This run uses the ASAP7 PDK with modified .lib files. The gates' delay, capacitance and power values were changed, so the results differ from those of the original ASAP7. The other PDK files (.lef, .gds, wire RC) are unchanged.

==> src/rtl/control_unit_pkg.sv <==
// Shared encodings for the multicycle RV32I control unit: FSM states, opcodes,
// datapath select codes and the packed control vector.
package control_unit_pkg;

    typedef enum logic [4:0] {
        S_RESET    = 5'd0,
        S_FETCH    = 5'd1,
        S_DECODE   = 5'd2,
        S_MEMADR   = 5'd3,
        S_MEMREAD  = 5'd4,
        S_MEMWB    = 5'd5,
        S_MEMWRITE = 5'd6,
        S_EXECUTER = 5'd7,
        S_EXECUTEI = 5'd8,
        S_ALUWB    = 5'd9,
        S_JAL      = 5'd10,
        S_BRANCH   = 5'd11,
        S_JALR     = 5'd12,
        S_JALR_PC  = 5'd13,
        S_AUIPC    = 5'd14,
        S_LUI      = 5'd15,
        S_TRAP     = 5'd16,
        S_HALT     = 5'd17
    } state_t;

    localparam logic [6:0] OP_LOAD   = 7'b0000011;
    localparam logic [6:0] OP_STORE  = 7'b0100011;
    localparam logic [6:0] OP_RTYPE  = 7'b0110011;
    localparam logic [6:0] OP_ITYPE  = 7'b0010011;
    localparam logic [6:0] OP_JAL    = 7'b1101111;
    localparam logic [6:0] OP_BRANCH = 7'b1100011;
    localparam logic [6:0] OP_JALR   = 7'b1100111;
    localparam logic [6:0] OP_AUIPC  = 7'b0010111;
    localparam logic [6:0] OP_LUI    = 7'b0110111;
    localparam logic [6:0] OP_FENCE  = 7'b0001111;

    localparam logic [1:0] ALUOP_ADD   = 2'b00;
    localparam logic [1:0] ALUOP_BR    = 2'b01;
    localparam logic [1:0] ALUOP_FUNCT = 2'b10;

    localparam logic [1:0] SRCA_PC    = 2'b00;
    localparam logic [1:0] SRCA_RS1   = 2'b01;
    localparam logic [1:0] SRCA_OLDPC = 2'b10;
    localparam logic [1:0] SRCA_ZERO  = 2'b11;

    localparam logic [1:0] SRCB_RS2  = 2'b00;
    localparam logic [1:0] SRCB_FOUR = 2'b01;
    localparam logic [1:0] SRCB_IMM  = 2'b10;

    typedef struct packed {
        logic       pc_write;
        logic       ir_write;
        logic       pc_source;
        logic       reg_write;
        logic       memory_read;
        logic       memory_write;
        logic       is_immediate;
        logic       pc_write_cond;
        logic       lord;
        logic       memory_to_reg;
        logic [1:0] aluop;
        logic [1:0] alu_src_a;
        logic [1:0] alu_src_b;
        logic       instr_retired;
        logic       trap;
        logic       halted;
    } ctrl_t;

endpackage

==> src/rtl/cu_output_decode.sv <==
// Combinational state -> control vector decode; mem_ready here is already
// qualified by the wait-enable setting in the top.
module cu_output_decode
    import control_unit_pkg::*;
#(
    parameter bit FENCE_NOP = 1'b1
) (
    input  state_t     state,
    input  logic [6:0] opcode,
    input  logic       mem_ready,
    output ctrl_t      ctrl
);

    always_comb begin
        ctrl = '0;
        unique case (state)
            S_FETCH: begin
                ctrl.memory_read = 1'b1;
                ctrl.alu_src_a   = SRCA_PC;
                ctrl.alu_src_b   = SRCB_FOUR;
                ctrl.aluop       = ALUOP_ADD;
                // IR/PC load only on the completing cycle so each updates once
                ctrl.ir_write    = mem_ready;
                ctrl.pc_write    = mem_ready;
            end
            S_DECODE: begin
                ctrl.alu_src_a     = SRCA_OLDPC;
                ctrl.alu_src_b     = SRCB_IMM;
                ctrl.instr_retired = FENCE_NOP && (opcode == OP_FENCE);
            end
            S_MEMADR: begin
                ctrl.alu_src_a = SRCA_RS1;
                ctrl.alu_src_b = SRCB_IMM;
            end
            S_MEMREAD: begin
                ctrl.memory_read = 1'b1;
                ctrl.lord        = 1'b1;
            end
            S_MEMWB: begin
                ctrl.reg_write     = 1'b1;
                ctrl.memory_to_reg = 1'b1;
                ctrl.instr_retired = 1'b1;
            end
            S_MEMWRITE: begin
                ctrl.memory_write  = 1'b1;
                ctrl.lord          = 1'b1;
                ctrl.instr_retired = mem_ready;
            end
            S_EXECUTER, S_EXECUTEI: begin
                ctrl.alu_src_a    = SRCA_RS1;
                ctrl.alu_src_b    = (state == S_EXECUTEI) ? SRCB_IMM : SRCB_RS2;
                ctrl.aluop        = ALUOP_FUNCT;
                ctrl.is_immediate = (state == S_EXECUTEI);
            end
            S_ALUWB: begin
                ctrl.reg_write     = 1'b1;
                ctrl.instr_retired = 1'b1;
            end
            S_BRANCH: begin
                ctrl.alu_src_a     = SRCA_RS1;
                ctrl.alu_src_b     = SRCB_RS2;
                ctrl.aluop         = ALUOP_BR;
                ctrl.pc_write_cond = 1'b1;
                ctrl.pc_source     = 1'b1;
                ctrl.instr_retired = 1'b1;
            end
            S_JAL: begin
                ctrl.alu_src_a = SRCA_OLDPC;
                ctrl.alu_src_b = SRCB_FOUR;
                ctrl.pc_write  = 1'b1;
                ctrl.pc_source = 1'b1;
            end
            S_JALR: begin
                ctrl.alu_src_a = SRCA_RS1;
                ctrl.alu_src_b = SRCB_IMM;
            end
            S_JALR_PC: begin
                ctrl.alu_src_a    = SRCA_OLDPC;
                ctrl.alu_src_b    = SRCB_FOUR;
                ctrl.pc_write     = 1'b1;
                ctrl.pc_source    = 1'b1;
                ctrl.is_immediate = 1'b1;
            end
            S_AUIPC: begin
                ctrl.alu_src_a = SRCA_OLDPC;
                ctrl.alu_src_b = SRCB_IMM;
            end
            S_LUI: begin
                ctrl.alu_src_a = SRCA_ZERO;
                ctrl.alu_src_b = SRCB_IMM;
            end
            S_TRAP:  ctrl.trap   = 1'b1;
            S_HALT:  ctrl.halted = 1'b1;
            default: ctrl = '0;
        endcase
    end

endmodule

==> src/rtl/control_unit_mc_hs.sv <==
// Multicycle RV32I control FSM with memory ready handshake, illegal-opcode
// trap/halt, FENCE-as-NOP and a retire pulse.
module control_unit_mc_hs
    import control_unit_pkg::*;
#(
    parameter bit MEM_WAIT_EN = 1'b1,
    parameter bit TRAP_EN     = 1'b1,
    parameter bit FENCE_NOP   = 1'b1
) (
    input  logic       clk,
    input  logic       rst_n,
    input  logic [6:0] instruction_opcode,
    input  logic       mem_ready,
    output logic       pc_write,
    output logic       ir_write,
    output logic       pc_source,
    output logic       reg_write,
    output logic       memory_read,
    output logic       memory_write,
    output logic       is_immediate,
    output logic       pc_write_cond,
    output logic       lorD,
    output logic       memory_to_reg,
    output logic [1:0] aluop,
    output logic [1:0] alu_src_a,
    output logic [1:0] alu_src_b,
    output logic       instr_retired,
    output logic       trap,
    output logic       halted
);

    state_t state, state_nxt;
    ctrl_t  ctrl;
    logic   mem_rdy;
    logic   bad_goes_trap;

    assign mem_rdy       = MEM_WAIT_EN ? mem_ready : 1'b1;
    assign bad_goes_trap = TRAP_EN;

    always_ff @(posedge clk or negedge rst_n) begin
        if (!rst_n) state <= S_RESET;
        else        state <= state_nxt;
    end

    always_comb begin
        state_nxt = S_FETCH;
        unique case (state)
            S_RESET:  state_nxt = S_FETCH;
            S_FETCH:  state_nxt = mem_rdy ? S_DECODE : S_FETCH;
            S_DECODE: begin
                case (instruction_opcode)
                    OP_LOAD, OP_STORE: state_nxt = S_MEMADR;
                    OP_RTYPE:          state_nxt = S_EXECUTER;
                    OP_ITYPE:          state_nxt = S_EXECUTEI;
                    OP_JAL:            state_nxt = S_JAL;
                    OP_BRANCH:         state_nxt = S_BRANCH;
                    OP_JALR:           state_nxt = S_JALR;
                    OP_AUIPC:          state_nxt = S_AUIPC;
                    OP_LUI:            state_nxt = S_LUI;
                    OP_FENCE:          state_nxt = (!FENCE_NOP && bad_goes_trap) ? S_TRAP : S_FETCH;
                    default:           state_nxt = bad_goes_trap ? S_TRAP : S_FETCH;
                endcase
            end
            S_MEMADR:   state_nxt = (instruction_opcode == OP_LOAD) ? S_MEMREAD : S_MEMWRITE;
            S_MEMREAD:  state_nxt = mem_rdy ? S_MEMWB : S_MEMREAD;
            S_MEMWB:    state_nxt = S_FETCH;
            S_MEMWRITE: state_nxt = mem_rdy ? S_FETCH : S_MEMWRITE;
            S_EXECUTER, S_EXECUTEI, S_JAL, S_JALR_PC, S_AUIPC, S_LUI:
                        state_nxt = S_ALUWB;
            S_ALUWB:    state_nxt = S_FETCH;
            S_BRANCH:   state_nxt = S_FETCH;
            S_JALR:     state_nxt = S_JALR_PC;
            S_TRAP:     state_nxt = S_HALT;
            S_HALT:     state_nxt = S_HALT;
            default:    state_nxt = S_FETCH;
        endcase
    end

    cu_output_decode #(
        .FENCE_NOP(FENCE_NOP)
    ) u_decode (
        .state    (state),
        .opcode   (instruction_opcode),
        .mem_ready(mem_rdy),
        .ctrl     (ctrl)
    );

    assign pc_write      = ctrl.pc_write;
    assign ir_write      = ctrl.ir_write;
    assign pc_source     = ctrl.pc_source;
    assign reg_write     = ctrl.reg_write;
    assign memory_read   = ctrl.memory_read;
    assign memory_write  = ctrl.memory_write;
    assign is_immediate  = ctrl.is_immediate;
    assign pc_write_cond = ctrl.pc_write_cond;
    assign lorD          = ctrl.lord;
    assign memory_to_reg = ctrl.memory_to_reg;
    assign aluop         = ctrl.aluop;
    assign alu_src_a     = ctrl.alu_src_a;
    assign alu_src_b     = ctrl.alu_src_b;
    assign instr_retired = ctrl.instr_retired;
    assign trap          = ctrl.trap;
    assign halted        = ctrl.halted;

endmodule

==> config.mk <==
export PLATFORM = asap7
export DESIGN_NAME = control_unit_mc_hs
export DESIGN_NICKNAME = d
export VERILOG_FILES = /design/src/rtl/control_unit_pkg.sv /design/src/rtl/cu_output_decode.sv /design/src/rtl/control_unit_mc_hs.sv
export SDC_FILE = /design/constraint.sdc
export NUM_CORES = 1
export LEC_CHECK = 0
export ABC_AREA = 1
export BUFFER_PORTS_ARGS = -buffer_cell BUFx2_ASAP7_75t_R
export CELL_PAD_IN_SITES_DETAIL_PLACEMENT = 2
export CELL_PAD_IN_SITES_GLOBAL_PLACEMENT = 2
export CORE_ASPECT_RATIO = 0.7
export CORE_MARGIN = 1
export CORE_UTILIZATION = 29
export CORNER = TC
export DETAILED_ROUTE_END_ITERATION = 16
export HOLD_SLACK_MARGIN = 10.0
export PLACE_DENSITY_LB_ADDON = 0.1
export SLEW_MARGIN = 5
export SYNTH_ARGS = -nofsm -noshare
export SYNTH_HDL_FRONTEND = slang
export SYNTH_SLANG_ARGS = --single-unit
export TC_NLDM_LIB_FILES = /design/modified/asap7sc7p5t_AO_RVT_TT_nldm_211120.lib /design/modified/asap7sc7p5t_INVBUF_RVT_TT_nldm_220122.lib /design/modified/asap7sc7p5t_OA_RVT_TT_nldm_211120.lib /design/modified/asap7sc7p5t_SIMPLE_RVT_TT_nldm_211120.lib /design/modified/asap7sc7p5t_SEQ_RVT_TT_nldm_220123.lib
export TNS_END_PERCENT = 100
==> constraint.sdc <==
# times in ps, capacitances in fF
create_clock -name clk -period 320 [get_ports clk]
set_input_delay 16 -clock clk [delete_from_list [all_inputs] [get_ports clk]]
set_output_delay 16 -clock clk [all_outputs]
set_load 3 [all_outputs]
==> asap7_excerpts/config.mk <==
# From asap7/config.mk (excerpt)
# A value set with ?= is a default, which the design's own settings replace.
export DONT_USE_CELLS          = *x1p*_ASAP7* *xp*_ASAP7*
export DONT_USE_CELLS          += SDF* ICG*
export IO_PLACER_H             ?= M4
export IO_PLACER_V             ?= M5
export PLACE_DENSITY ?= 0.60
export MIN_ROUTING_LAYER       ?= M2
export MIN_CLK_ROUTING_LAYER   ?= M4
export MAX_ROUTING_LAYER       ?= M7
==> asap7_excerpts/tech.lef <==
# From asap7/lef/asap7_tech_1x_201209.lef (excerpt)
LAYER M2
  TYPE ROUTING ;
  DIRECTION HORIZONTAL ;
  WIDTH 0.018 ;
  PITCH 0.045 0.036 ;
END M2
LAYER M3
  TYPE ROUTING ;
  DIRECTION VERTICAL ;
  PITCH 0.036 ;
  WIDTH 0.018 ;
END M3
LAYER M4
  TYPE ROUTING ;
  DIRECTION HORIZONTAL ;
  PITCH 0.048 ;
  WIDTH 0.024 ;
END M4
LAYER M5
  TYPE ROUTING ;
  DIRECTION VERTICAL ;
  PITCH 0.048 ;
  WIDTH 0.024 ;
END M5
LAYER M6
  TYPE ROUTING ;
  DIRECTION HORIZONTAL ;
  PITCH 0.064 ;
  WIDTH 0.032 ;
END M6
LAYER M7
  TYPE ROUTING ;
  DIRECTION VERTICAL ;
  PITCH 0.064 ;
  WIDTH 0.032 ;
  TYPE ROUTING ;
  DIRECTION VERTICAL ;
END M7
# From asap7/lef/asap7sc7p5t_28_R_1x_220121a.lef (excerpt)
SITE asap7sc7p5t
  CLASS CORE ;
  SIZE 0.054 BY 0.270 ;
END asap7sc7p5t
==> asap7_excerpts/setRC.tcl <==
# From asap7/setRC.tcl (excerpt)
# kohm/um and fF/um, for estimates until the routed wires are extracted.
set_layer_rc -layer M2 -resistance 4.62311E-02 -capacitance 1.84542E-01
set_layer_rc -layer M3 -resistance 3.63251E-02 -capacitance 1.53955E-01
set_layer_rc -layer M4 -resistance 2.03083E-02 -capacitance 1.89434E-01
set_layer_rc -layer M5 -resistance 1.93005E-02 -capacitance 1.71593E-01
set_layer_rc -layer M6 -resistance 1.18619E-02 -capacitance 1.76146E-01
set_layer_rc -layer M7 -resistance 1.25311E-02 -capacitance 1.47030E-01
set_wire_rc -signal -resistance 3.23151E-02 -capacitance 1.73323E-01
set_wire_rc -clock -resistance 5.13971E-02 -capacitance 1.44549E-01
==> asap7_excerpts/modified/cells.lib <==
/* Modified .lib (not the original ASAP7 values) */
/* An excerpt, not the whole library; the values are the modified ones that the flow read. Cells:
   for some kinds of gate, the type with the most total area after synthesis of run 1. Some cells of
   the worst setup path after layout of run 1 are included. Delay tables are given for some arcs of
   that path, cut to the rows and columns near its slews and loads. Further tables are examples,
   with their first few index points only. Units and nominal conditions, the same in each file, are
   given once. Everything else is left out. */
/* /design/modified/asap7sc7p5t_AO_RVT_TT_nldm_211120.lib (modified) */
library (asap7sc7p5t_AO_RVT_TT_nldm_211120) {
  delay_model : table_lookup;
  capacitive_load_unit (1,ff);
  leakage_power_unit : "1pW";
  time_unit : "1ps";
  voltage_unit : "1V";
  input_threshold_pct_fall : 50;
  input_threshold_pct_rise : 50;
  nom_voltage : 0.7;
  output_threshold_pct_fall : 50;
  output_threshold_pct_rise : 50;
  slew_lower_threshold_pct_fall : 10;
  slew_lower_threshold_pct_rise : 10;
  slew_upper_threshold_pct_fall : 90;
  slew_upper_threshold_pct_rise : 90;
  lu_table_template (delay_template_7x7_x1) {
    variable_1 : input_net_transition;
    variable_2 : total_output_net_capacitance;
  }
  cell (AOI21x1_ASAP7_75t_R) {
    area : 0.11664;
    leakage_power () {
      value : 86.3321;
    }
    pin (Y) {
      direction : output;
      function : "(!A1 * !B) + (!A2 * !B)";
      timing () {
        related_pin : "A1";
        timing_sense : negative_unate;
        timing_type : combinational;
        cell_rise (delay_template_7x7_x1) {
          index_1 ("5, 10, 20");
          index_2 ("0.36, 0.72, 1.44");
          values ( \
            "11.1846, 13.2763, 17.2954", \
            "12.8918, 14.9637, 19.0068", \
            "15.4391, 17.9332, 22.4263" \
          );
        }
      }
    }
    pin (A1) {
      direction : input;
      capacitance : 0.867766;
    }
    pin (A2) {
      direction : input;
      capacitance : 0.751365;
    }
    pin (B) {
      direction : input;
      capacitance : 0.884809;
    }
  }
}
/* /design/modified/asap7sc7p5t_INVBUF_RVT_TT_nldm_220122.lib (modified) */
library (asap7sc7p5t_INVBUF_RVT_TT_nldm_211120) {
  lu_table_template (delay_template_7x7_x1) {
    variable_1 : input_net_transition;
    variable_2 : total_output_net_capacitance;
  }
  cell (BUFx2_ASAP7_75t_R) {
    area : 0.0729;
    leakage_power () {
      value : 105.048;
    }
    pin (Y) {
      direction : output;
      function : "A";
    }
    pin (A) {
      direction : input;
      capacitance : 0.534279;
    }
  }
  cell (BUFx6f_ASAP7_75t_R) {
    area : 0.1458;
    pin (Y) {
      direction : output;
      function : "A";
      timing () {
        related_pin : "A";
        timing_sense : positive_unate;
        timing_type : combinational;
        cell_rise (delay_template_7x7_x1) {
          index_1 ("40, 80, 160");
          index_2 ("2.88, 5.76");
          values ( \
            "44.9727, 49.4871", \
            "57.3433, 62.0695", \
            "73.5742, 78.8093" \
          );
        }
      }
    }
    pin (A) {
      direction : input;
      capacitance : 1.20287;
    }
  }
  cell (INVx1_ASAP7_75t_R) {
    area : 0.04374;
    leakage_power () {
      value : 49.1124;
    }
    pin (Y) {
      direction : output;
      function : "!A";
      timing () {
        related_pin : "A";
        timing_sense : negative_unate;
        timing_type : combinational;
        cell_rise (delay_template_7x7_x1) {
          index_1 ("5, 10, 20");
          index_2 ("0.72, 1.44");
          values ( \
            "10.9824, 15.6476", \
            "13.832, 18.4693", \
            "18.4332, 24.2771" \
          );
        }
      }
    }
    pin (A) {
      direction : input;
      capacitance : 0.619928;
    }
  }
}
/* /design/modified/asap7sc7p5t_OA_RVT_TT_nldm_211120.lib (modified) */
library (asap7sc7p5t_OA_RVT_TT_nldm_211120) {
  lu_table_template (delay_template_7x7_x1) {
    variable_1 : input_net_transition;
    variable_2 : total_output_net_capacitance;
  }
  cell (OAI21x1_ASAP7_75t_R) {
    area : 0.11664;
    leakage_power () {
      value : 82.6501;
    }
    pin (Y) {
      direction : output;
      function : "(!A1 * !A2) + (!B)";
      timing () {
        related_pin : "A1";
        timing_sense : negative_unate;
        timing_type : combinational;
        cell_rise (delay_template_7x7_x1) {
          index_1 ("5, 10");
          index_2 ("0.72, 1.44");
          values ( \
            "18.9068, 24.122", \
            "21.6829, 26.9504" \
          );
        }
      }
    }
    pin (A1) {
      direction : input;
      capacitance : 0.878796;
    }
    pin (A2) {
      direction : input;
      capacitance : 0.752473;
    }
    pin (B) {
      direction : input;
      capacitance : 0.988045;
    }
  }
}
/* /design/modified/asap7sc7p5t_SIMPLE_RVT_TT_nldm_211120.lib (modified) */
library (asap7sc7p5t_SIMPLE_RVT_TT_nldm_211120) {
  lu_table_template (delay_template_7x7_x1) {
    variable_1 : input_net_transition;
    variable_2 : total_output_net_capacitance;
  }
  power_lut_template (power_template_7x7_x1) {
    variable_1 : input_transition_time;
    variable_2 : total_output_net_capacitance;
  }
  cell (AND2x2_ASAP7_75t_R) {
    area : 0.08748;
    leakage_power () {
      value : 95.863;
    }
    pin (Y) {
      direction : output;
      function : "(A * B)";
    }
    pin (A) {
      direction : input;
      capacitance : 0.323828;
    }
    pin (B) {
      direction : input;
      capacitance : 0.352636;
    }
  }
  cell (AND2x4_ASAP7_75t_R) {
    area : 0.1458;
    pin (Y) {
      direction : output;
      function : "(A * B)";
      timing () {
        related_pin : "A";
        timing_sense : positive_unate;
        timing_type : combinational;
        cell_fall (delay_template_7x7_x1) {
          index_1 ("20, 40");
          index_2 ("2.88, 5.76");
          values ( \
            "32.4217, 36.4899", \
            "41.1937, 45.2589" \
          );
        }
      }
    }
    pin (A) {
      direction : input;
      capacitance : 0.685289;
    }
    pin (B) {
      direction : input;
      capacitance : 0.660899;
    }
  }
  cell (NAND2x1_ASAP7_75t_R) {
    area : 0.08748;
    leakage_power () {
      value : 72.9884;
    }
    pin (Y) {
      direction : output;
      function : "(!A) + (!B)";
      timing () {
        related_pin : "B";
        timing_sense : negative_unate;
        timing_type : combinational;
        cell_rise (delay_template_7x7_x1) {
          index_1 ("10, 20, 40");
          index_2 ("0.72, 1.44");
          values ( \
            "15.0398, 19.4895", \
            "19.6964, 24.8343", \
            "26.3083, 33.3182" \
          );
        }
      }
      internal_power () {
        related_pin : "B";
        rise_power (power_template_7x7_x1) {
          index_1 ("5, 10, 20");
          index_2 ("0.72, 1.44, 2.88");
          values ( \
            "0.281148, 0.292332, 0.30139", \
            "0.270087, 0.27885, 0.288985", \
            "0.259145, 0.265813, 0.275912" \
          );
        }
      }
    }
    pin (A) {
      direction : input;
      capacitance : 0.831754;
    }
    pin (B) {
      direction : input;
      capacitance : 0.831878;
    }
  }
  cell (NOR2x1_ASAP7_75t_R) {
    area : 0.08748;
    leakage_power () {
      value : 95.1928;
    }
    pin (Y) {
      direction : output;
      function : "(!A * !B)";
      internal_power () {
        related_pin : "B";
        rise_power (power_template_7x7_x1) {
          index_1 ("5, 10, 20");
          index_2 ("0.72, 1.44, 2.88");
          values ( \
            "0.301067, 0.306967, 0.311207", \
            "0.291522, 0.300601, 0.30312", \
            "0.284968, 0.289806, 0.295181" \
          );
        }
      }
    }
    pin (A) {
      direction : input;
      capacitance : 0.690938;
    }
    pin (B) {
      direction : input;
      capacitance : 0.701854;
    }
  }
  cell (NOR3x2_ASAP7_75t_R) {
    area : 0.2916;
    pin (Y) {
      direction : output;
      function : "(!A * !B * !C)";
      timing () {
        related_pin : "A";
        timing_sense : negative_unate;
        timing_type : combinational;
        cell_fall (delay_template_7x7_x1) {
          index_1 ("10, 20, 40");
          index_2 ("1.44, 2.88, 5.76");
          values ( \
            "13.1844, 16.4265, 22.8061", \
            "16.8436, 20.7033, 26.9258", \
            "21.7873, 26.9331, 35.1864" \
          );
        }
      }
    }
    pin (A) {
      direction : input;
      capacitance : 1.83737;
    }
    pin (B) {
      direction : input;
      capacitance : 1.79686;
    }
    pin (C) {
      direction : input;
      capacitance : 1.65757;
    }
  }
  cell (OR3x1_ASAP7_75t_R) {
    area : 0.08748;
    leakage_power () {
      value : 107.677;
    }
    pin (Y) {
      direction : output;
      function : "(A) + (B) + (C)";
      timing () {
        related_pin : "A";
        timing_sense : positive_unate;
        timing_type : combinational;
        cell_rise (delay_template_7x7_x1) {
          index_1 ("5, 10");
          index_2 ("0.72, 1.44");
          values ( \
            "24.4806, 30.1116", \
            "27.5639, 33.1842" \
          );
        }
      }
    }
    pin (A) {
      direction : input;
      capacitance : 0.496868;
    }
    pin (B) {
      direction : input;
      capacitance : 0.464572;
    }
    pin (C) {
      direction : input;
      capacitance : 0.464812;
    }
  }
  cell (TIEHIx1_ASAP7_75t_R) {
    area : 0.04374;
    leakage_power () {
      value : 0.797918;
    }
    pin (H) {
      direction : output;
      function : "1";
    }
  }
}
/* /design/modified/asap7sc7p5t_SEQ_RVT_TT_nldm_220123.lib (modified) */
library (asap7sc7p5t_SEQ_RVT_TT_nldm_220123) {
  lu_table_template (delay_template_7x7) {
    variable_1 : input_net_transition;
    variable_2 : total_output_net_capacitance;
  }
  power_lut_template (passive_power_template_7x1) {
    variable_1 : input_transition_time;
  }
  cell (DFFASRHQNx1_ASAP7_75t_R) {
    area : 0.37908;
    leakage_power () {
      value : 210.645;
    }
    pin (QN) {
      direction : output;
      function : "IQN";
      timing () {
        related_pin : "CLK";
        timing_sense : non_unate;
        timing_type : rising_edge;
        cell_fall (delay_template_7x7) {
          index_1 ("20, 40");
          index_2 ("5.76, 11.52, 23.04");
          values ( \
            "101.17, 126.684, 172.437", \
            "107.863, 133.394, 179.112" \
          );
        }
      }
    }
    pin (CLK) {
      direction : input;
      capacitance : 0.421238;
      internal_power () {
        when : "(!D * !RESETN * !SETN * !QN)";
        rise_power (passive_power_template_7x1) {
          index_1 ("5, 10");
          values ( \
            "0.256333, 0.253544" \
          );
        }
      }
    }
    pin (D) {
      direction : input;
      capacitance : 0.511128;
    }
    pin (RESETN) {
      direction : input;
      capacitance : 0.673209;
    }
    pin (SETN) {
      direction : input;
      capacitance : 0.9823;
    }
    ff (IQN,IQNN) {
      clear : "!SETN";
      clocked_on : "CLK";
      next_state : "!D";
      preset : "!RESETN";
    }
  }
}
Results with the modified .lib:
After elaboration in Yosys (flattened, before gate mapping)
Cells that the tools add are included.
{"block": "classes", "n_mux": 22, "reduce_logical": 12, "n_eq_ne": 27}
{"operator": "$pmux W5 S9", "count": 1}
{"operator": "$eq A5 B4 Y1 const B", "count": 8}
{"operator": "$pmux W5 S8", "count": 1}
{"operator": "$pmux W4 S7", "count": 1}
{"operator": "$eq A7 B6 Y1 const B", "count": 3}
{"operator": "$eq A7 B7 Y1 const B", "count": 3}
{"operator": "$eq A5 B3 Y1 const B", "count": 4}
{"operator": "$reduce_or A2 Y1", "count": 9}
{"operator": "$eq A7 B5 Y1 const B", "count": 2}
{"operator": "$mux W1", "count": 11}
{"operator": "$eq A5 B2 Y1 const B", "count": 2}
{"operator": "$eq A5 B5 Y1 const B", "count": 2}
{"operator": "$eq A7 B2 Y1 const B", "count": 1}
{"operator": "$eq A7 B4 Y1 const B", "count": 1}
{"operator": "$mux W2", "count": 3}
{"operator": "$reduce_or A3 Y1", "count": 2}
{"operator": "$reduce_or A6 Y1", "count": 1}
{"operator": "$eq A5 B1 Y1 const B", "count": 1}
{"operator": "$pmux W1 S2", "count": 2}
{"operator": "$pmux W2 S2", "count": 1}
{"operator": "$mux W3", "count": 1}
{"operator": "$pmux W1 S3", "count": 1}
{"block": "totals", "word_cells": 62, "output_inout_bits": 19, "inputBits": 10, "regBits": 5}

Logic depth before layout (Yosys ltp)
Gate-level depths: netlist of run 1.
{"block": "depth", "word_depth": 4, "depth_mapped": 9, "ltp_nobuf": 8}

Modules after synthesis
Synthesis of run 1 repeated with hierarchy kept, for this count alone.
{"block": "unflattened", "hier_cells": 157, "area_unflattened_um2": 17.015}
{"mod": "control_unit_mc_hs", "n_inst": 1, "seq_area_each_um2": 1.895, "area_per_inst_um2": 10.512, "cells_each": 92}
{"mod": "cu_output_decode", "n_inst": 1, "seq_area_each_um2": 0.000, "area_per_inst_um2": 6.503, "cells_each": 65}

Worst setup path after synthesis of run 1
No wires, ideal clock.
{"block": "synth_path", "path_kind": "register -> register", "from": "register state[1]", "to": "register state[0]", "arrival_ps": 311.9, "synth_period_minus_slack_ps": 345.5, "path_stages_with_launch": 9, "setup_time_ps": 33.6, "required_ps": 286.4, "path_buffers": 0, "slack_ps": -25.5, "path_cell_list": "DFFASRHQNx1 > INVx3 > NOR2x1 > INVx1 > NOR2x1 > NOR3x1 > NAND2x1 > NOR3x1 > NAND2x2"}
{"block": "synth_between", "elab_chain_len": 3, "elab_cells_between_ends": 17, "classes_between": "eq/ne (14); mux (1); reduce/logical (2)"}
{"item": "start, declared", "line": "control_unit_mc_hs.sv:32", "source": "state_t state, state_nxt;"}
{"item": "start signal, assigned", "line": "control_unit_mc_hs.sv:42", "source": "else state <= state_nxt;"}
{"item": "$eq A5 B4 Y1, or another cell as far along", "line": "control_unit_mc_hs.sv:47", "source": "unique case (state)"}
{"item": "$reduce_or A6 Y1 / $reduce_or A2 Y1 (equally long branches)"}
{"item": "$pmux W5 S8 *", "line": "control_unit_mc_hs.sv:47"}
{"item": "named net state_nxt[0]", "line": "control_unit_mc_hs.sv:32"}
Mark *: on every way through the listed nets, which the timed path passes. The rest lies on a longest branch.

Worst setup path after layout of run 1
{"block": "layout_path", "from": "register state[4]", "to": "output instr_retired"}
{"block": "layout_between", "elab_chain_len": 3, "elab_cells_between_ends": 7, "classes_between": "eq/ne (5); mux (1); reduce/logical (1)"}
{"item": "$eq A5 B3 Y1 / $eq A5 B4 Y1 (equally long branches)", "line": "cu_output_decode.sv:16", "source": "unique case (state)"}
{"item": "$reduce_or A3 Y1 (no source line)"}
{"item": "$pmux W1 S3 *", "line": "cu_output_decode.sv:16"}
{"item": "end, declared", "line": "control_unit_mc_hs.sv:27", "source": "output logic instr_retired,"}
Mark *: on every way between the ends. The rest lies on a longest branch, timed or not.

Use of the excerpt's cells after synthesis of run 1
{"lib_cell": "NOR2x1", "count": 30, "total_area_um2": 2.624}
{"lib_cell": "NAND2x1", "count": 23, "total_area_um2": 2.012}
{"lib_cell": "DFFASRHQNx1", "count": 5, "total_area_um2": 1.895}
{"lib_cell": "AOI21x1", "count": 7, "total_area_um2": 0.816}
{"lib_cell": "INVx1", "count": 17, "total_area_um2": 0.744}
{"lib_cell": "AND2x2", "count": 8, "total_area_um2": 0.700}
{"lib_cell": "BUFx2", "count": 5, "total_area_um2": 0.364}
{"lib_cell": "BUFx6f", "count": 2, "total_area_um2": 0.292}
{"lib_cell": "NOR3x2", "count": 1, "total_area_um2": 0.292}
{"lib_cell": "OAI21x1", "count": 2, "total_area_um2": 0.233}
{"lib_cell": "OR3x1", "count": 2, "total_area_um2": 0.175}
{"lib_cell": "AND2x4", "count": 1, "total_area_um2": 0.146}
{"lib_cell": "TIEHIx1", "count": 1, "total_area_um2": 0.044}
{"lib_cell": "types not in the excerpt (16)", "count": 36, "total_area_um2": 5.016}
{"lib_cell": "all cells", "count": 140, "total_area_um2": 15.353}

Slew, load and delay along the final worst setup path of run 1
With extracted wires. A load is pins plus wire; the timer also models wire resistance, so a delay can differ from the table's value at that load.
{"block": "layout_path_start", "path_kind": "register -> output", "launch_clk_at_ps": 67.7}
{"lib_cell": "DFFASRHQNx1", "pins": "CLK->QN", "edge_in_out": "rise->fall", "input_wire_delay_ps": 0.0, "input_slew_ps": 21.5, "load_fF": 7.96, "arc_delay_ps": 110.8}
{"lib_cell": "NAND2x2", "pins": "B->Y", "edge_in_out": "fall->rise", "input_wire_delay_ps": 0.8, "input_slew_ps": 87.2, "load_fF": 2.81, "arc_delay_ps": 46.6}
{"lib_cell": "BUFx6f", "pins": "A->Y", "edge_in_out": "rise->rise", "input_wire_delay_ps": 0.3, "input_slew_ps": 50.6, "load_fF": 2.61, "arc_delay_ps": 47.8}
{"lib_cell": "NOR3x2", "pins": "A->Y", "edge_in_out": "rise->fall", "input_wire_delay_ps": 0.2, "input_slew_ps": 17.5, "load_fF": 3.41, "arc_delay_ps": 20.5}
{"lib_cell": "AND2x4", "pins": "A->Y", "edge_in_out": "fall->fall", "input_wire_delay_ps": 0.9, "input_slew_ps": 30.0, "load_fF": 3.74, "arc_delay_ps": 37.8}
{"lib_cell": "NAND2x1", "pins": "B->Y", "edge_in_out": "fall->rise", "input_wire_delay_ps": 0.5, "input_slew_ps": 15.6, "load_fF": 0.89, "arc_delay_ps": 18.7}
{"lib_cell": "NAND2x1", "pins": "A->Y", "edge_in_out": "rise->fall", "input_wire_delay_ps": 0.1, "input_slew_ps": 27.9, "load_fF": 0.68, "arc_delay_ps": 17.0}
{"lib_cell": "BUFx3", "pins": "A->Y", "edge_in_out": "fall->fall", "input_wire_delay_ps": 0.1, "input_slew_ps": 20.1, "load_fF": 3.31, "arc_delay_ps": 45.0}
{"block": "layout_capture", "arrival_ps": 415.2, "required_ps": 304.0, "slack_ps": -111.2}

Results with the modified .lib:
==> results.cfg, run 1 <==
[status]
outcome = finished, violations left
violations = negative setup slack

[sta]
skew_ps = 3.484
worst_pin_slew_ps = 100.8
rsz0062_at_grt = yes
setup_violations = 24
max_freq_ghz = 2.319
tns_ps = -1850
period_share_pct = 134.8
slew_headroom_pct = 68.51
timing.final.crit_period_ps = 431.2
fin_ws_ps = -111.2
slew_viol_final = 0
hold_viol = 0

[logic_synthesis]
ys_seq_elements = 5
async_reset_ff_share_pct = 100.0
synth_cell_type_count = 29
yosys_warnings = 1
synthesis.area_um2 = 15.35
synthFlopType = DFFASRHQNx1
avgSynthCellArea_um2 = 0.1097
yosys.area.top_type_share_pct = 17.09
synthTopCellsByArea = NOR2x1 (17%), NAND2x1 (13%), DFFASRHQNx1 (12%)
ys_seq_area_share_pct = 12.35
synthCells = 140
synth.largest_area_cell = NOR2x1

[grt]
overflow = 0
grt_max_degree = 8
grt_pass1_wl_um = 687
grt_util_m2_pct = 16.21
grt_pass1_vias = 1381
grt-busiest-layer = M2
use_m4_pct = 1.628
grtUsageTotal_pct = 6.358
grtUsagem3_pct = 11.64

[critical_path]
crit_start = state[4]
worst_r2r_path_depth = 9
cp_slowest_stage_delay_ps = 111
crit_top_cell = NAND2x1
crit_cells = 7
path_cells = NAND2x2 > BUFx6f > NOR3x2 > AND2x4 > NAND2x1 > NAND2x1 > BUFx3
criticalPathCategory = reg -> out
cp-end-kind = primary output
startpoint_type = flop
r2r_end = state[2]
crit_end = instr_retired
path_buf_inv = 2
crit_arrival_ps = 415
crit_slowest_cell = DFFASRHQNx1
cp.required_ps = 304
rrSetupSlack_ps = -99
critPathTopFamily = simple AND/OR/NAND/NOR gates
reg2reg_from = state[4]
crit_fanout = 5

[floorplan]
fp.dieW_um = 10.70
die-area_um2 = 86.50
core_um2 = 51.32
start_util_pct = 29.92
rows = 22
ios = 29
dieHeight_um = 8.087

[pwr]
p_per_area_nw_per_um2 = 16380
comb_power_share_pct = 84.6
sw_frac_of_total_pct = 41.40
power_switching_uw = 164.8
vdd_drop_max_mv = 3.542
cellInternalPower_uw = 233.3
p_leak_nw = 21.90
p_clk_share_pct = 5.2
p_seq_share_pct = 10.2

[cts]
root_buffer = BUFx2
htree_levels = 1
worstSkewPairLatency_ps = 68
cts_buffer_depth = 2
clock_sinks = 5
cts_tree = built
clk_pin_slew_ps = 22
cts_buffers = 3

[cells_and_area]
final_util_pct = 47.36
top_register = state
antenna_cells = 0
largestRegisters = state: 5 flops
largest_reg_flops = 5
fin_nets = 219
area_growth_pct = 58.31
drive_above_1_share_pct = 55.29

[place]
dp_hpwl_um = 340.9
gp_congestion = 0.5356
port_buffers = 28

[flow_run]
timing.max_cap.violations = 0

[hold_path]
hold_path_class = in -> reg

[route]
dr.pass1.iters = 3
wirelength_um = 453
drc_errors = 0
wire_per_inst_um = 1.798
via_per_inst = 5.353
num_vias = 1349
antenna_left = 0
drtIter0Drc = 3
[cell type report]
class                           count  area, um2
Clock buffer                        4     0.2916
Fill cell                         377      27.02
Inverter                           20      1.050
Multi-Input combinational cell    105      12.67
Sequential cell                     5      1.895
Tap cell                           44      1.283
Tie cell                            5     0.2187
Timing Repair Buffer               69      6.896
[metal layers]
metal	up-vias	wire length, um
M1	560	-
M2	731	212
M3	41	204
M4	17	21
M5	0	15
M6	0	0
M7	-	0
[placed cells by master, fill, tap and decap left out]
master,instances
BUFx3,38
NOR2x1,22
NAND2x1,18
BUFx6f,18
BUFx2,17
INVx1,12
NAND2x2,9
NOR2x2,9
NOR3x1,7
AOI21x1,7
NAND3x1,6
INVx2,5
AND2x4,5
DFFASRHQNx1,5
TIEHIx1,5
AND3x4,4
AND2x2,4
AND3x1,3
INVx3,2
AND4x1,2
OAI21x1,2
OR3x1,2
NOR3x2,1
INVx4,1
OR2x2,1
AO21x1,1
AOI211x1,1
AO31x2,1
[worst reg2reg max path, stage by stage (launching register included)]
cell and delay (ps):
DFFASRHQNx1 111, NAND2x1 50, NOR2x1 31, NAND2x2 36, INVx3 25, BUFx3 43
BUFx3 36, BUFx3 36, OAI21x1 20, NAND2x2 20
[synthesized netlist by cell type (2+ instances only)]
cell type / n
BUFx6f: 2
NAND3x1: 6
OAI21x1: 2
AND3x1: 5
DFFASRHQNx1: 5
AND3x4: 2
AND4x1: 2
NAND2x1: 23
NOR3x1: 7
AOI21x1: 7
NOR2x1: 30
BUFx2: 5
NAND2x2: 4
AND2x2: 8
INVx1: 17
OR3x1: 2
[through the flow]
step	instance area (um2)	std cells	hold WS (ps)	total power [mW]	worst slack, ps
floorplan	15.89	144	-8.972	0.2149	-13.31
global placement	19.61	224	22.19	0.2847	-39.19
detailed placement	19.61	224	22.00	0.2879	-48.57
CTS	23.02	244	38.28	0.3731	-110.5
global route	24.30	252	40.55	0.4128	-130.1
finish	24.30	252	36.14	0.3981	-111.2
[worst min-delay path by stage]
stage                           from  endpoint  slack (ps)  depth (start not counted)
3_5_place_dp                   rst_n  state[0]          22                          1
5_1_grt        instruction_opcode[5]  state[2]          41                          4
4_1_cts        instruction_opcode[5]  state[2]          38                          4
6_report       instruction_opcode[5]  state[2]          36                          4
3_3_place_gp                   rst_n  state[2]          22                          1
2_1_floorplan                  rst_n  state[0]          -9                          0
[power groups by stage]
| stage | logic [mW] | registers [mW] | clock network [mW] |
|---|---|---|---|
| detailed placement | 0.246 | 0.0421 | 0 |
| global route | 0.350 | 0.0416 | 0.0215 |
| finish | 0.337 | 0.0405 | 0.0208 |
| floorplan | 0.177 | 0.0382 | 0 |
| CTS | 0.312 | 0.0404 | 0.0207 |
| global placement | 0.243 | 0.0416 | 0 |
[timing repair]
item                       4_1_cts  5_1_grt
pin swaps                       13       15
hold endpoints to repair         5        0
setup buffers                   14       10
setup endpoints to repair       24       24
hold buffers                     3        0
resized for setup               51       15
[logic make-up after synthesis]
kind of cell    share of synthesized area (%)
compound gates                          10.07
flops                                   12.35
buf+inv                                 12.82
simple gates                            64.48
other cells                            0.2849
No activity file was read; power rests on OpenSTA's default activity.
==> inputs of run 2 (changes only) <==
- CELL_PAD_IN_SITES_DETAIL_PLACEMENT: 2 -> unset
- CELL_PAD_IN_SITES_GLOBAL_PLACEMENT: 2 -> unset
- CORE_UTILIZATION: 29 -> 49
- PLACE_DENSITY: unset -> 0.78
- PLACE_DENSITY_LB_ADDON: 0.1 -> unset
Results with the modified .lib:
==> run 2 against run 1 <==
Against the previous run: the flow still finishes with violations (negative setup slack); die area is 33% lower; clock skew rose by 1.6 ps; setup slack got worse by 2.0 ps; count of clock-buffer cells in the layout unchanged; register-to-register slack gained 19 ps; critical path depth is the same; global-route usage is 1.7 points higher; utilization rose by 28 points; combinational power decreased by 9.8%; critical path type unchanged; highest routed layer unchanged.
==> results.cfg, run 2 (same netlist as run 1, synthesis figures left out) <==
[status]
outcome = finished, violations left
violations = negative setup slack

[route]
drtIter0Drc = 0
num_vias = 1422
dr.pass1.iters = 1
drc_errors = 0
via_per_inst = 6.077
wirelength_um = 403
wire_per_inst_um = 1.722
antenna_left = 0

[hold_path]
min_from = instruction_opcode[5]
hold_path_class = in -> reg
min_path_cells = 4

[grt]
use_m4_pct = 2.801
grt_pass1_vias = 1315
overflow = 0
grt-busiest-layer = M3
grtUsageTotal_pct = 8.072
grtUsagem3_pct = 17.21
grt_util_m2_pct = 17.00
grt_pass1_wl_um = 583
grt_max_degree = 7

[critical_path]
crit_fanout = 5
crit_arrival_ps = 417
rrSetupSlack_ps = -80
crit_top_cell = NOR2x2
cp-end-kind = primary output
reg2reg_from = state[4]
crit_start = state[4]
crit_slowest_cell = DFFASRHQNx1
criticalPathCategory = reg -> out
cp_slowest_stage_delay_ps = 109
path_cells = NAND2x2 > NOR2x2 > AND2x4 > NOR2x2 > NAND2x1 > AO21x1 > BUFx3
worst_r2r_path_depth = 10
startpoint_type = flop
cp.required_ps = 304

[cells_and_area]
antenna_cells = 0
top_register = state
fillers = 154
largest_reg_flops = 5
final_util_pct = 75.32
area_growth_pct = 49.57
mostFrequentLayoutCell = BUFx3
multi_input_area_um2 = 12.47
seqCellArea_um2 = 1.895
layout_common_cells = BUFx3 (31), NAND2x1 (21), NOR2x1 (21), BUFx2 (17), BUFx6f (15)
largestRegisters = state: 5 flops
fin_nets = 211
drive_above_1_share_pct = 52.50

[sta]
hold_ws_ps = 37.95
skew_ps = 5.056
timing.final.crit_period_ps = 433.2
fin_ws_ps = -113.2
rsz0062_at_grt = yes
slew_viol_final = 0
max_freq_ghz = 2.308
setup_violations = 24
period_share_pct = 135.4
worst_pin_slew_ps = 101.2
slew_headroom_pct = 68.39
hold_viol = 0

[place]
dp_hpwl_um = 296.2
gp_congestion = 0.5596
port_buffers = 28

[cts]
clock_sinks = 5
worstSkewPairLatency_ps = 70
htree_levels = 1
clk_pin_slew_ps = 19
cts_buffers = 3
cts_tree = built
root_buffer = BUFx2
cts_buffer_depth = 2

[pwr]
sw_frac_of_total_pct = 43.10
p_clk_share_pct = 5.8
p_leak_nw = 20.24
p_per_area_nw_per_um2 = 15930
comb_power_share_pct = 83.0
vdd_drop_max_mv = 2.871
cellInternalPower_uw = 208.2
power_switching_uw = 157.7
p_seq_share_pct = 11.3

[floorplan]
dieHeight_um = 6.683
ios = 29
core_um2 = 30.49
die-area_um2 = 58.08
start_util_pct = 50.36
fp.dieW_um = 8.690
rows = 17

[flow_run]
timing.max_cap.violations = 0
-- run 2: cell types whose count changed in the layout (fill, tap and decap cells not counted), sizes merged --
cell and delta:
BUF -8
-- run 2: final timing paths --
path,endpoint
max in group asynchronous,state[2]
hold reg to reg,state[0]
min in group asynchronous,state[0]
hold / removal,state[2]
setup / recovery,alu_src_a[0]
setup reg to reg,state[0]
-- run 2: routing by layer --
metal | wire, um | part of all wire [%]
M5 | 14 | 3.5
M7 | 0 | 0
M3 | 210 | 52
M2 | 146 | 36
M6 | 0 | 0
M4 | 32 | 7.9
-- run 2: cell type report --
class	instances	share of cell area, %
flip-flops and latches	5	8.254
tie cells	5	0.9524
multi-input cells	105	54.29
inverters	20	4.444
well taps	34	4.317
clock buffers	4	1.270
repair buffers	61	26.48
-- run 2: critical path: cells and delay by family, from the launching register on --
family / cells / cell delay (ps)
AOI/OAI and AO/OA: 1 / 35
buffers and inverters: 1 / 43
DFF: 1 / 109
and+or+nand+nor: 5 / 159
-- run 2: per-stage QoR --
| stage | setup WS [ps] | area, um2 | setup TNS (ps) | total power [mW] | instances |
|---|---|---|---|---|---|
| after floorplan | -13.31 | 15.89 | -46.40 | 0.2149 | 144 |
| after global placement | -35.99 | 19.14 | -239.7 | 0.2774 | 212 |
| after detailed placement | -43.94 | 19.14 | -317.7 | 0.2809 | 212 |
| after CTS | -103.3 | 21.62 | -1490 | 0.3438 | 229 |
| after global routing | -124.9 | 22.96 | -1984 | 0.3756 | 234 |
| final | -113.2 | 22.96 | -1741 | 0.3659 | 234 |
-- run 2: timing repair --
| item | CTS | global route |
|---|---|---|
| endpoints found under the hold margin | 5 | 0 |
| gates resized for setup | 39 | 19 |
| hold buffers | 3 | 0 |
| setup endpoints to repair | 23 | 24 |
| pin swaps | 12 | 14 |
| setup buffers | 12 | 9 |
-- run 2: power groups by stage --
stage	Sequential (mW)	Clock [mW]	Combinational [mW]
after CTS	0.0407	0.0213	0.282
final	0.0413	0.0211	0.304
after global routing	0.0419	0.0218	0.312
after detailed placement	0.0418	0	0.239
after floorplan	0.0382	0	0.177
after global placement	0.0410	0	0.236
==> inputs of run 3 (changes only) <==
- CORE_UTILIZATION: 49 -> 51
- CTS_BUF_LIST: unset -> BUFx8_ASAP7_75t_R
- PLACE_DENSITY: 0.78 -> 0.8
Results with the modified .lib:
==> run 3 against run 2 <==
Against the previous run: critical path depth unchanged; utilization increased by 11 points; setup slack got worse by 19 ps; die area decreased by 2.9%; cell count increased by 2.1%; design area increased by 5.5%; the flow still finishes with violations (negative setup slack); highest routed layer unchanged.
==> results.cfg, run 3 (same netlist as run 1, synthesis figures left out) <==
[cells_and_area]
finalInstanceArea_um2 = 24.22
fin_nets = 218
antenna_cells = 0
layout_common_cells = BUFx3 (33), NOR2x1 (23), BUFx6f (22), NAND2x1 (20)
fillers = 106
area_growth_pct = 57.74
drive_above_1_share_pct = 53.62
largest_reg_flops = 5
mostFrequentLayoutCell = BUFx3
largestRegisters = state: 5 flops
top_register = state

[sta]
timing.final.crit_period_ps = 451.8
period_share_pct = 141.2
skew_ps = 1.512
fin_ws_ps = -131.8
hold_viol = 0
slew_viol_final = 0
worst_pin_slew_ps = 109.0
slew_headroom_pct = 65.94
rsz0062_at_grt = yes
hold_ws_ps = 21.81
max_freq_ghz = 2.213
setup_violations = 24

[cts]
clk_pin_slew_ps = 17
cts_tree = built
worstSkewPairLatency_ps = 79
cts_buffers = 3
htree_levels = 1
clock_sinks = 5
cts_buffer_depth = 2
root_buffer = BUFx8

[floorplan]
dieHeight_um = 6.590
ios = 29
rows = 16
die-area_um2 = 56.39
fp.dieW_um = 8.557
start_util_pct = 54.84
core_um2 = 27.99

[pwr]
comb_power_share_pct = 79.3
cellInternalPower_uw = 250.9
vdd_drop_max_mv = 4.092
p_clk_share_pct = 10.6
p_per_area_nw_per_um2 = 17360
p_leak_nw = 22.37
p_seq_share_pct = 10.0
sw_frac_of_total_pct = 40.30
power_switching_uw = 169.4
p_total_uw = 420.3

[hold_path]
hold_path_class = in -> reg

[status]
violations = negative setup slack
outcome = finished, violations left

[route]
num_vias = 1483
drc_errors = 0
dr.pass1.iters = 3
via_per_inst = 6.205
wirelength_um = 452
antenna_left = 0
wire_per_inst_um = 1.891
drtIter0Drc = 34

[place]
placed_cell_area_um2 = 19.38
dp_hpwl_um = 282
port_buffers = 28
gp_congestion = 0.4893

[critical_path]
crit_fanout = 5
crit_slowest_cell = DFFASRHQNx1
cp_slowest_stage_delay_ps = 112
cp-end-kind = primary output
crit_top_cell = NAND2x1
path_cells = NAND2x1 > NOR2x1 > NAND2x2 > INVx3 > AOI211x1 > NAND2x1 > BUFx3
criticalPathCategory = reg -> out
cp.required_ps = 304
crit_arrival_ps = 436
startpoint_type = flop

[flow_run]
timing.max_cap.violations = 0

[grt]
overflow = 0
grt_pass1_vias = 1381
grt_pass1_wl_um = 619
grtUsageTotal_pct = 8.797
grt_max_degree = 7
## run 3: power by group through the flow
stage | registers (mW) | logic [mW] | clock network [mW]
floorplan | 0.0382 | 0.177 | 0
finish | 0.0422 | 0.333 | 0.0447
global placement | 0.0409 | 0.240 | 0
global route | 0.0427 | 0.341 | 0.0455
detailed placement | 0.0413 | 0.244 | 0
CTS | 0.0409 | 0.301 | 0.0445
## run 3: final timing paths
check                                            from            end  slack, ps  cells past startpoint
worst max-delay path                         state[4]  instr_retired       -132                      7
worst min-delay path            instruction_opcode[5]       state[2]         22                      4
worst max register to register               state[4]       state[0]       -101                      9
worst min register to register               state[0]       state[2]        205                      4
max in group asynchronous                       rst_n       state[4]        271                      4
min in group asynchronous                       rst_n       state[1]         32                      4
## run 3: final cells by class
| cell class | instances | area [um2] | share of cell area, % |
|---|---|---|---|
| clock buffers | 3 | 0.5249 | 2.167 |
| clock inverters | 1 | 0.04374 | 0.1806 |
| repair buffers | 68 | 7.042 | 29.08 |
| well taps | 32 | 0.9331 | 3.853 |
| flip-flops and latches | 5 | 1.895 | 7.827 |
| multi-input cells | 105 | 12.51 | 51.66 |
| inverters | 20 | 1.050 | 4.335 |
| tie cells | 5 | 0.2187 | 0.9031 |
## run 3: layer usage
layer | up-vias | routed length [um] | share of wire (%) | GRT usage (%)
M1 | 557 | - | - | -
M6 | 0 | 0 | 0 | 0
M4 | 23 | 50 | 11 | 2.998
M5 | 0 | 13 | 2.9 | 2.484
M2 | 797 | 150 | 33 | 17.78
M3 | 106 | 237 | 52 | 19.26
M7 | - | 0 | 0 | 0
## run 3: timing repair
action,in CTS,in global routing
hold buffers,3,0
endpoints found under the hold margin,5,0
resized for setup,44,27
setup endpoints to repair,24,24
pin swaps,12,11
setup buffers,13,10
## run 3: worst max-delay path: cells and delay by family (launching register included)
| family | cells | cell delay [ps] |
|---|---|---|
| simple gates | 4 | 146 |
| flops | 1 | 112 |
| buf+inv | 2 | 68 |
| compound gates | 1 | 28 |
## run 3: stage by stage
stage / instances / setup slack [ps] / utilization (%) / TNS [ps]
floorplan: 144 / -13.31 / - / -46.40
global placement: 214 / -34.57 / 69.22 / -287.7
detailed placement: 214 / -40.39 / 69.22 / -356.6
CTS: 232 / -119.4 / 80.68 / -1842
global route: 239 / -144.2 / 86.51 / -2412
finish: 239 / -131.8 / 86.51 / -2226
